`src/rtl/i2s_transmitter_pkg.sv`:
```
// Shared I2S chain definitions: width defaults and the IDLE/LEFT/RIGHT state encoding
// used by both i2s_receiver and i2s_transmitter.
package i2s_transmitter_pkg;

    localparam int DATA_W_DEF = 24;
    localparam int SLOT_W_DEF = 32;

    typedef enum logic [1:0] {
        ST_IDLE  = 2'd0,
        ST_LEFT  = 2'd1,
        ST_RIGHT = 2'd2
    } state_e;

endpackage

```
`src/rtl/i2s_transmitter_lrck_edge_detect.sv`:
```
// Word-select edge detector: registers lrck and flags the cycle in which it differs
// from its previous value (fall = left start, rise = right start).
module lrck_edge_detect (
    input  logic clk_i,
    input  logic rst_ni,
    input  logic lrck_i,
    output logic fall_o,
    output logic rise_o
);

    logic lrck_q;

    always_ff @(posedge clk_i or negedge rst_ni) begin
        if (!rst_ni) lrck_q <= 1'b0;
        else         lrck_q <= lrck_i;
    end

    assign fall_o = lrck_q & ~lrck_i;
    assign rise_o = ~lrck_q & lrck_i;

endmodule

```
`src/rtl/i2s_transmitter.sv`:
```
// I2S slave transmitter: buffers one stereo pair and shifts it out MSB-first with the
// I2S one-bit delay. Build option I2S_TX_MUTE_ON_UNDERRUN_EN outputs silence on underrun.
module i2s_transmitter
    import i2s_transmitter_pkg::*;
#(
    parameter int DATA_W = DATA_W_DEF,
    parameter int SLOT_W = SLOT_W_DEF
) (
    input  logic              bick,
    input  logic              reset,
    input  logic              lrck,
    input  logic              load,
    input  logic [DATA_W-1:0] data_left,
    input  logic [DATA_W-1:0] data_right,
    output logic              sdti,
    output logic              frame_start,
    output logic              underrun,
    output logic              overrun
);

    localparam int CNT_W = $clog2(SLOT_W + 1);

    logic              fall, rise;
    state_e            state_q;
    logic [DATA_W-1:0] pend_l_q, pend_r_q, sh_l_q, sh_r_q, shift_q;
    logic              pend_valid_q;
    logic [CNT_W-1:0]  cnt_q, cnt_inc;
    logic              sdti_q, frame_start_q, underrun_q, overrun_q;
    logic [DATA_W-1:0] nxt_l, nxt_r;

    lrck_edge_detect u_edge (
        .clk_i  (bick),
        .rst_ni (reset),
        .lrck_i (lrck),
        .fall_o (fall),
        .rise_o (rise)
    );

    // Pair that is live after this cycle's left-start transfer (or underrun policy)
    always_comb begin
        nxt_l = sh_l_q;
        nxt_r = sh_r_q;
        if (fall) begin
            if (pend_valid_q) begin
                nxt_l = pend_l_q;
                nxt_r = pend_r_q;
            end
`ifdef I2S_TX_MUTE_ON_UNDERRUN_EN
            else begin
                nxt_l = '0;
                nxt_r = '0;
            end
`endif
        end
    end

    assign cnt_inc = (cnt_q == CNT_W'(SLOT_W)) ? cnt_q : cnt_q + 1'b1;

    always_ff @(posedge bick or negedge reset) begin
        if (!reset) begin
            state_q       <= ST_IDLE;
            pend_l_q      <= '0;
            pend_r_q      <= '0;
            pend_valid_q  <= 1'b0;
            sh_l_q        <= '0;
            sh_r_q        <= '0;
            shift_q       <= '0;
            cnt_q         <= '0;
            sdti_q        <= 1'b0;
            frame_start_q <= 1'b0;
            underrun_q    <= 1'b0;
            overrun_q     <= 1'b0;
        end else begin
            frame_start_q <= fall;
            underrun_q    <= fall & ~pend_valid_q;
            // A load coinciding with a transfer is not an overrun: the old pair was consumed
            overrun_q     <= load & pend_valid_q & ~fall;

            if (fall) pend_valid_q <= 1'b0;
            if (load) begin
                pend_l_q     <= data_left;
                pend_r_q     <= data_right;
                pend_valid_q <= 1'b1;
            end

            sh_l_q <= nxt_l;
            sh_r_q <= nxt_r;
            cnt_q  <= (fall | rise) ? '0 : cnt_inc;

            if (fall) begin
                state_q <= ST_LEFT;
                sdti_q  <= nxt_l[DATA_W-1];
                shift_q <= {nxt_l[DATA_W-2:0], 1'b0};
            end else if (rise && state_q != ST_IDLE) begin
                state_q <= ST_RIGHT;
                sdti_q  <= sh_r_q[DATA_W-1];
                shift_q <= {sh_r_q[DATA_W-2:0], 1'b0};
            end else if (state_q == ST_IDLE) begin
                sdti_q <= 1'b0;
            end else begin
                // cnt_q is the index of the bit now on sdti; past the word, hold zero
                sdti_q  <= (cnt_q < CNT_W'(DATA_W - 1)) & shift_q[DATA_W-1];
                shift_q <= {shift_q[DATA_W-2:0], 1'b0};
            end
        end
    end

    assign sdti        = sdti_q;
    assign frame_start = frame_start_q;
    assign underrun    = underrun_q;
    assign overrun     = overrun_q;

endmodule

```
`config.mk`:
```
export PLATFORM = asap7
export DESIGN_NAME = i2s_transmitter
export DESIGN_NICKNAME = d
export VERILOG_FILES = /design/src/rtl/i2s_transmitter_pkg.sv /design/src/rtl/i2s_transmitter_lrck_edge_detect.sv /design/src/rtl/i2s_transmitter.sv
export SDC_FILE = /design/constraint.sdc
export NUM_CORES = 1
export LEC_CHECK = 0
export BUFFER_PORTS_ARGS = -buffer_cell BUFx2_ASAP7_75t_R
export CORE_MARGIN = 1.2
export CORE_UTILIZATION = 45
export CORNER = TC
export DETAILED_ROUTE_END_ITERATION = 8
export MAX_ROUTING_LAYER = M5
export PLACE_DENSITY = 0.64
export SYNTH_ARGS = -nofsm -noshare
export SYNTH_HDL_FRONTEND = slang
export SYNTH_HIERARCHICAL = 1
export SYNTH_MINIMUM_KEEP_SIZE = 0
export SYNTH_SLANG_ARGS = --single-unit
export TNS_END_PERCENT = 1
```
`constraint.sdc`:
```
# times in ps, capacitances in fF
create_clock -name bick -period 259 [get_ports bick]
set_input_delay 51.8 -clock bick [delete_from_list [all_inputs] [get_ports bick]]
set_output_delay 51.8 -clock bick [all_outputs]
set_load 1 [all_outputs]
```
==> results of run 1 <==
## sequential cells by signal (all words and copies together), names as in the netlist, 2 cells and up
| signal | count |
|---|---|
| cnt_q | 6 |
| sh_r_q | 24 |
| pend_r_q | 24 |
| state_q | 2 |
| pend_l_q | 24 |
| sh_l_q | 24 |
| shift_q | 23 |
## worst max-delay path by stage
stage	from	end	cells past startpoint
5_1_grt	u_edge/lrck_q$_DFF_PN0_	shift_q[6]$_DFFE_PN0P_	4
3_5_place_dp	lrck	shift_q[6]$_DFFE_PN0P_	5
3_3_place_gp	lrck	shift_q[4]$_DFFE_PN0P_	5
4_1_cts	u_edge/lrck_q$_DFF_PN0_	shift_q[9]$_DFFE_PN0P_	4
2_1_floorplan	u_edge/lrck_q$_DFF_PN0_	shift_q[14]$_DFFE_PN0P_	5
6_report	u_edge/lrck_q$_DFF_PN0_	shift_q[6]$_DFFE_PN0P_	4
## worst reg2reg max path: stages (launching register included)
cell and delay (ps):
DFFASRHQNx1 65, NOR2x1 36, INVx1 46, BUFx3 49, OA22x2 34
## power by group through the flow
stage	clock, µW	sequential, µW	combinational (µW)
6_report	633	698	310
5_1_grt	660	703	329
4_1_cts	639	698	309
3_5_place_dp	0	708	295
3_3_place_gp	0	708	290
2_1_floorplan	0	698	248
## layout make-up
class                   instances  share of cell area [%]
repair buffers                133                    9.91
inverters                      35                    1.45
flip-flops and latches        133                    46.5
multi-input cells             318                    29.2
clock inverters                 8                   0.672
tie cells                     133                    5.36
well taps                     102                    2.74
clock buffers                  24                    4.25
## metrics by stage
stage	cell area, µm²	instances	total power (µW)	utilization [%]	worst slack (ps)
final	109	886	1640	56.8	10.3
after global routing	109	886	1690	56.8	2.04
after CTS	108	880	1650	56.6	10.9
after detailed placement	99.1	798	1000	51.9	13.0
after global placement	99.1	798	999	51.9	16.6
after floorplan	93.4	658	946	-	29.4
## layer usage
layer  wire length, µm  track usage [%]
M2                 748             21.3
M3                 771             14.6
M4                 137             2.69
M5                  28             1.48
M6                   0                -
M7                   0                -
## placed cells by master, fill, tap and decap left out, drive strengths merged
cell,n
BUF,157
DFFASRHQN,133
TIEHI,133
AO21,68
AND3,49
NOR2,48
AOI21,46
INV,43
NAND2,31
OA211,25
OA22,21
OA21,8
AND2,7
OAI21,4
OR3,3
OR2,3
AND4,2
AND5,1
XOR2,1
AO221,1
## synthesized netlist by cell type (all sizes together)
| master | instances |
|---|---|
| OR3 | 3 |
| XOR2 | 1 |
| OA21 | 8 |
| AO21 | 68 |
| AND3 | 49 |
| NAND2 | 31 |
| AOI21 | 46 |
| AND2 | 7 |
| INV | 35 |
| OAI21 | 4 |
| TIEHI | 2 |
| OA22 | 21 |
| DFFASRHQN | 133 |
| OR2 | 3 |
| BUF | 39 |
| AND5 | 1 |
| NOR2 | 48 |
| AO221 | 1 |
| AND4 | 2 |
| OA211 | 25 |
## logic make-up after synthesis
| family | count (synthesis) |
|---|---|
| flops | 133 |
| xor+xnor | 1 |
| other cells | 2 |
| simple gates | 144 |
| compound gates | 173 |
| buf+inv | 74 |
==> metrics.txt, run 1 <==
height of the chip=16.4 µm; slew at the pin with the worst max-slew slack=91.0 ps; CTS Hold Buffers Added=50; cell breakdown of the critical path=NOR2x1 > INVx1 > BUFx3 > OA22x2; Post-Synthesis Mean Instance Area=0.166 µm²; simple-gate share of the synthesized area=14.6%; net switching share of the total power=28.6%; antenna diode count=0; CTS tree=built; ratio of cells with drive above 1 in the final layout=29.6%; routed length per placed instance=1.90 µm; sort of element at the start of the critical path=flop; gr ovfl total=0; worst setup skew after layout=5.58 ps; unrepaired setup endpoints after global routing=no; multi-input logic area=31.7 µm²; Clk Latency, worst-skew pair=84 ps; power per standard cell area=15,100 nW/µm²; critical path endpoint category=flop; hold violation total from the final report=0; setup slack of the worst register-to-register path=10 ps; hold path startpoint=data_left[21]; post-synthesis share of cell area spent on xor and xnor gates=0.183%; routed wire length=1690 µm; standard-cell rows=51; RD Place Congestion=0.588; post-synthesis instance area=87.6 µm²; share of total power in sequential cells=42.5%; final setup vio count=0; first-pass GRT wire length=2810 µm; DRC violation count after routing=0; combined buffer and inverter count along the critical path=2; Bufs on Longest Clock Path=2; post-route fraction of the period consumed by the critical path=96.0%; ranking of synthesized cells by area=DFFASRHQNx1 (58%), AO21x1 (6.8%), AOI21x1 (6.1%); CP peak stage delay=65 ps; Crit path max-delay family=buffers and inverters; Internal=1170 µW; worst hold-check path type=in2reg; Worst Hold Slack=3.60 ps; CP max FO=16; end of the worst hold path=pend_l_q[21]$_DFFE_PN0P_; power dissipated by switching net loads=469 µW; proportion of power drawn by combinational gates=18.9%; CTS H-tree lvls=4; Total Die Area=267 µm²; CTS root buffer=BUFx4; count of cells along the worst register-to-register path=4; Synth Register Bits=133; number of CTS-inserted buffers=17; 1st-iter DRT viols=173; core box area=191 µm²; post-synthesis compound-gate area fraction=21.4%; worst slew slack as a fraction of its limit=71.6%; max-capacitance violation count=0; vias in the first global route=5,402; number of I/O port buffers=55; Worst Path Class, Setup=reg2reg; CTS clk-pin slew, worst paths=16 ps; fraction of the mapped netlist area in adder cells=0%; Sink Count=133; via-per-instance ratio=6.53; Reg2Reg Launch Point=u_edge/lrck_q$_DFF_PN0_; Yosys cell types=27; clock group share of total power=38.6%; remaining number of nets flagged by the antenna check after routing=0; cts repair resizes=0; warnings from Yosys=33; fill count=947; run status=finished clean; number of pins with negative max-slew slack in the final report=0; sequential share of the synthesized area=57.5%; peak supply drop=6170 µV; master of the slowest instance on the critical path=DFFASRHQNx1; ports placed on the boundary=56; maximum clock rate=4020 MHz; Tmin final=249 ps; maximum number of pins on one net before global-route repair=60; overall die width=16.4 µm; Setup Fix Bufs, Post-CTS=0; worst endpoint required time=322 ps; post-route setup TNS=0 ps; Area Growth Syn to Fin=23.9%; GRT Overall Usage=10.6%; total area of sequential cells=50.4 µm²; worst hold path cell count=3; arrival time at the worst endpoint=312 ps; final HPWL from detailed placement=1120 µm; combinational family with the most area after synthesis=compound AO/OA/AOI/OAI gates; area share of the largest cell type after synthesis=57.5%; DRT Pass-1 Iters=4; Nets=823; leading area contributor after synthesis=DFFASRHQNx1; leakage dissipation=0.0689 µW; via count of the routed design=5,789; initial core utilization=45.9%; worst flop-to-flop path endpoint=shift_q[6]$_DFFE_PN0P_; post-synthesis instance total=527
(Power assumes the default switching activity.)
==> inputs of run 2 (changes only) <==
REMOVE_ABC_BUFFERS = 1   (was default)
==> run 2 against run 1 <==
Non-clock buffer count grew 4. Critical path depth grew 1. Setup slack gained 7.1 ps. Combinational power is essentially flat. Critical path type unchanged.
==> metrics.txt, run 2 (same netlist as run 1, synthesis figures left out) <==
CP peak stage delay=65 ps (about the same); setup slack of the worst register-to-register path=17 ps (+7 ps); most frequent cells in the layout=DFFASRHQNx1 (133), TIEHIx1 (133), BUFx2 (114); routed length per placed instance=1.76 µm (-7.3%); combined buffer and inverter count along the critical path=1 (-1); Sink Count=133 (unchanged); stages on the worst setup path=5 (+1); worst endpoint required time=321 ps (about the same); Tmin final=242 ps (-7.06 ps); DRC violation count after routing=0 (unchanged); Setup crit start=u_edge/lrck_q$_DFF_PN0_; post-route fraction of the period consumed by the critical path=93.3% (-2.7 points); maximum number of pins on one net before global-route repair=57 (-5.0%); peak supply drop=6310 µV (+2.3%); run status=finished clean; overall die width=16.4 µm (unchanged); Clk Latency, worst-skew pair=83 ps (about the same); Setup Fix Bufs, Post-CTS=0 (unchanged); first-pass GRT wire length=2640 µm (-5.8%); worst flop-to-flop path endpoint=shift_q[23]$_DFFE_PN0P_; worst setup path end=shift_q[23]$_DFFE_PN0P_; number of pins with negative max-slew slack in the final report=0 (unchanged); CTS H-tree lvls=4 (unchanged); fill count=1,030 (+8.8%); hold violation total from the final report=0 (unchanged); CTS clk-pin slew, worst paths=15 ps (about the same); worst hold-check path type=in2reg; Post-Place Setup Slack=15.7 ps (+2.70 ps); number of I/O port buffers=55 (unchanged); antenna diode count=0 (unchanged); Reg2Reg Launch Point=u_edge/lrck_q$_DFF_PN0_; Nets=827 (+0.49%); routed wire length=1570 µm (-7.1%); maximum clock rate=4140 MHz (+2.9%); ratio of cells with drive above 1 in the final layout=29.8% (+0.18 points); core box area=191 µm² (unchanged); number of CTS-inserted buffers=17 (unchanged); arrival time at the worst endpoint=304 ps (-8 ps); cell breakdown of the critical path=NOR2x1 > NAND2x2 > BUFx6f > AOI21x1 > OA22x2; gr ovfl total=0 (unchanged); worst slew slack as a fraction of its limit=63.7% (-7.9 points); standard-cell rows=51 (unchanged); via count of the routed design=5,696 (-1.6%); Total Die Area=267 µm² (unchanged); slew at the pin with the worst max-slew slack=116 ps (+25.2 ps); count of cells along the worst register-to-register path=5 (+1); power per standard cell area=15,100 nW/µm² (about the same); master of the slowest instance on the critical path=DFFASRHQNx1; final setup vio count=0 (unchanged); Area Growth Syn to Fin=24.4%; CTS tree=built; critical path endpoint category=flop; remaining number of nets flagged by the antenna check after routing=0 (unchanged); worst setup skew after layout=5.15 ps (-0.431 ps); via-per-instance ratio=6.41 (-1.8%); ports placed on the boundary=56 (unchanged); 1st-iter DRT viols=162 (-6.4%); multi-input logic area=31.7 µm² (unchanged); max-capacitance violation count=0 (unchanged); unrepaired setup endpoints after global routing=no; final core utilization=57.1% (+0.26 points); final HPWL from detailed placement=1050 µm (-6.4%); Worst Hold Slack=4.75 ps (+1.16 ps); CP max FO=28 (+12); Setup WS post-layout=17.3 ps (+7.06 ps); Worst Path Class, Setup=reg2reg; DRT Pass-1 Iters=3 (-1); vias in the first global route=5,604 (+3.7%); Crit path max-delay family=simple AND/OR/NAND/NOR gates; total area of sequential cells=50.4 µm² (unchanged); height of the chip=16.4 µm (unchanged); GRT Overall Usage=9.86% (-0.69 points); initial core utilization=45.9% (unchanged); RD Place Congestion=0.588 (+0.10%); CTS root buffer=BUFx4; leakage dissipation=0.0696 µW (+0.96%); sort of element at the start of the critical path=flop; Bufs on Longest Clock Path=2 (unchanged)
## run 2: power breakdown
| part | internal [µW] | switching, µW |
|---|---|---|
| clock | 421 | 222 |
| combinational | 161 | 151 |
| sequential | 636 | 58.9 |
| total | 1220 | 432 |
## run 2: area by class of cell
class	count	area share [%]
multi-input combinational	318	29.0
timing repair buffer	137	10.2
tap	102	2.73
tie	133	5.34
inverter	35	1.44
clock buffer	30	5.00
sequential	133	46.2
## run 2: metal layers
metal / GRT usage [%] / routed length [µm] / vias up
M1: - / - / 2157
M2: 17.2 / 614 / 3240
M3: 15.5 / 803 / 254
M4: 2.37 / 108 / 45
M5: 2.00 / 40 / 0
M6: - / 0 / 0
M7: - / 0 / -
## run 2: metrics by stage
| step | instance area, µm² | total power (µW) | setup TNS [ps] | cells |
|---|---|---|---|---|
| 4_1_cts | 109 | 1660 | 0 | 887 |
| 6_report | 109 | 1650 | 0 | 888 |
| 3_3_place_gp | 99.3 | 997 | 0 | 800 |
| 2_1_floorplan | 89.5 | 926 | -18790 | 619 |
| 3_5_place_dp | 99.3 | 1000 | 0 | 800 |
| 5_1_grt | 109 | 1700 | 0 | 888 |
## run 2: timing repair
| item | 4_1_cts | 5_1_grt |
|---|---|---|
| gates resized for setup | 0 | 0 |
| hold buffers | 57 | 1 |
| hold endpoints to repair | 82 | 1 |
| setup endpoints to repair | 0 | 0 |
## run 2: worst min-delay path, stage by stage
cell    delay, ps
BUFx2          15
BUFx2          17
AO21x1         18
## run 2: worst min path at each step
stage                         startpoint                       to  slack, ps  depth (start not counted)
CTS                        data_right[9]  pend_r_q[9]$_DFFE_PN0P_       0.08                          3
global placement     sh_l_q[0]$_DFF_PN0_      sh_l_q[0]$_DFF_PN0_         55                          1
detailed placement  sh_l_q[18]$_DFF_PN0_     sh_l_q[18]$_DFF_PN0_         55                          1
finish                     data_right[9]  pend_r_q[9]$_DFFE_PN0P_          5                          3
global route               data_right[7]  pend_r_q[7]$_DFFE_PN0P_        0.2                          3
floorplan                          reset     cnt_q[0]$_DFFE_PN0P_         31                          0
==> inputs of run 3 (changes only) <==
CAP_MARGIN = 20   (was default)
SETUP_SLACK_MARGIN = 30.0   (was default)
==> run 3 against run 2 <==
Via count up 1.4%. Clock-buffer cell count stayed put. Hold slack better by 0.11 ps. Setup slack improved by 10 ps. Combinational power rose by 3%. Critical path depth unchanged. Global-route usage about the same. Cell count rose by 0.90%. Clock skew about the same. Critical endpoint is now shift_q[22]$_DFFE_PN0P_.
==> metrics.txt, run 3 (same netlist as run 1, synthesis figures left out) <==
run status=finished clean; maximum number of pins on one net before global-route repair=57 (unchanged); DRC violation count after routing=0 (unchanged); Area Growth Syn to Fin=26.3%; sort of element at the start of the critical path=flop; total area of sequential cells=50.4 µm² (unchanged); peak supply drop=6710 µV (+6.3%); standard-cell rows=51 (unchanged); worst setup path end=shift_q[22]$_DFFE_PN0P_; wire length on M2=617 µm (+0.49%); 1st-iter DRT viols=170 (+4.9%); routed length per placed instance=1.79 µm (+1.5%); Setup crit start=state_q[0]$_DFFE_PN0P_; power per standard cell area=15,000 nW/µm² (-0.92%); fill count=1,033 (+0.29%); Nets=835 (+0.97%); ports placed on the boundary=56 (unchanged); Worst Path Class, Setup=reg2reg; remaining number of nets flagged by the antenna check after routing=0 (unchanged); final HPWL from detailed placement=1050 µm (unchanged); unrepaired setup endpoints after global routing=yes; routed wire length=1610 µm (+2.4%); critical path endpoint category=flop; slew at the pin with the worst max-slew slack=113 ps (-2.63 ps); overall die width=16.4 µm (unchanged); post-route setup TNS=0 ps (unchanged); placed cell count=800 (unchanged); vias in the first global route=5,627 (+0.41%); CTS H-tree lvls=4 (unchanged); final core utilization=57.9% (+0.86 points); number of pins with negative max-slew slack in the final report=0 (unchanged); max-capacitance violation count=0 (unchanged); Sink Count=133 (unchanged); antenna diode count=0 (unchanged); worst flop-to-flop path endpoint=shift_q[22]$_DFFE_PN0P_; maximum clock rate=4320 MHz (+4.4%); CTS root buffer=BUFx4; arrival time at the worst endpoint=294 ps (-10 ps); count of cells along the worst register-to-register path=5 (unchanged); CP max FO=15 (-46%); first-pass GRT wire length=2650 µm (+0.23%); height of the chip=16.4 µm (unchanged); Clk Latency, worst-skew pair=83 ps (about the same); Total Die Area=267 µm² (unchanged); core box area=191 µm² (unchanged); amount of wire on M3 after detailed routing=828 µm (+3.1%); RD Place Congestion=0.588 (unchanged); final setup vio count=0 (unchanged); number of CTS-inserted buffers=17 (unchanged); multi-input logic area=31.9 µm² (+0.64%); post-route fraction of the period consumed by the critical path=89.3% (-4.0 points); via count of the routed design=5,778 (+1.4%); most frequent cells in the layout=DFFASRHQNx1 (133), TIEHIx1 (133), BUFx2 (114); number of I/O port buffers=55 (unchanged); Layout Cells excl Fill=896 (+0.90%); worst setup skew after layout=5.15 ps (+0.00387 ps); worst hold-check path type=in2reg; worst endpoint required time=321 ps (about the same); CTS clk-pin slew, worst paths=15 ps (about the same); ratio of cells with drive above 1 in the final layout=31.0% (+1.2 points); via-per-instance ratio=6.45 (+0.53%); setup slack of the worst register-to-register path=28 ps (+10 ps); Tmin final=231 ps (-10.3 ps); worst slew slack as a fraction of its limit=64.5% (+0.82 points); leakage dissipation=0.0724 µW (+4.1%); Reg2Reg Launch Point=state_q[0]$_DFFE_PN0P_; DRT Pass-1 Iters=4 (+1); Bufs on Longest Clock Path=2 (unchanged); initial core utilization=45.9% (unchanged); amount of wire on M4 after detailed routing=118 µm (+9.3%); CTS tree=built; hold violation total from the final report=0 (unchanged); gr ovfl total=0 (unchanged); GRT Overall Usage=9.89% (+0.024 points)
-- run 3: cell type report --
cell class | instances | area share [%]
multi-input cells | 318 | 28.8
well taps | 102 | 2.69
flip-flops and latches | 133 | 45.6
repair buffers | 145 | 11.4
tie cells | 133 | 5.26
clock buffers | 30 | 4.93
inverters | 35 | 1.44
-- run 3: how the worst min path moves through the flow --
stage / to / depth (start not counted) / slack (ps) / start
CTS: pend_r_q[9]$_DFFE_PN0P_ / 3 / 0.08 / data_right[9]
detailed placement: sh_l_q[18]$_DFF_PN0_ / 1 / 55 / sh_l_q[18]$_DFF_PN0_
finish: pend_r_q[9]$_DFFE_PN0P_ / 3 / 5 / data_right[9]
floorplan: cnt_q[0]$_DFFE_PN0P_ / 0 / 31 / reset
global route: pend_r_q[7]$_DFFE_PN0P_ / 3 / 0.2 / data_right[7]
global placement: sh_l_q[0]$_DFF_PN0_ / 1 / 55 / sh_l_q[0]$_DFF_PN0_
-- run 3: metrics by stage --
stage,instance area (µm²),hold WS [ps],setup WS [ps],power (µW)
6_report,111,4.86,27.6,1660
5_1_grt,111,0.167,23.5,1710
4_1_cts,109,0.0845,27.3,1660
3_5_place_dp,99.3,55.2,15.7,1000
3_3_place_gp,99.3,54.9,18.3,997
2_1_floorplan,89.5,30.6,-265,926
-- run 3: where the power goes --
group          total, µW  internal, µW  switching, µW
logic                321           167            154
registers            696           636           59.4
clock network        643           421            222
-- run 3: layer usage --
layer  global-route usage (%)  vias up  part of all wire, %
M1                          -     2173                    -
M2                       17.2     3272                   38
M3                       15.6      285                   52
M4                       2.37       48                  7.4
M5                       2.00        0                  2.6
M6                          -        0                    0
M7                          -        -                    0
-- run 3: worst max-delay path: stages (launching register included) --
cell	delay, ps
DFFASRHQNx1	78
NAND2x2	33
BUFx6f	28
OA21x2	24
AO221x1	24
OA21x2	22
-- run 3: what timing repair did --
item | 4_1_cts | 5_1_grt
hold endpoints to repair | 82 | 1
setup buffers | 2 | 4
setup endpoints to repair | 26 | 26
resized for setup | 4 | 11
hold buffers | 57 | 1
cloned | 0 | 2
pin swaps | 1 | 2
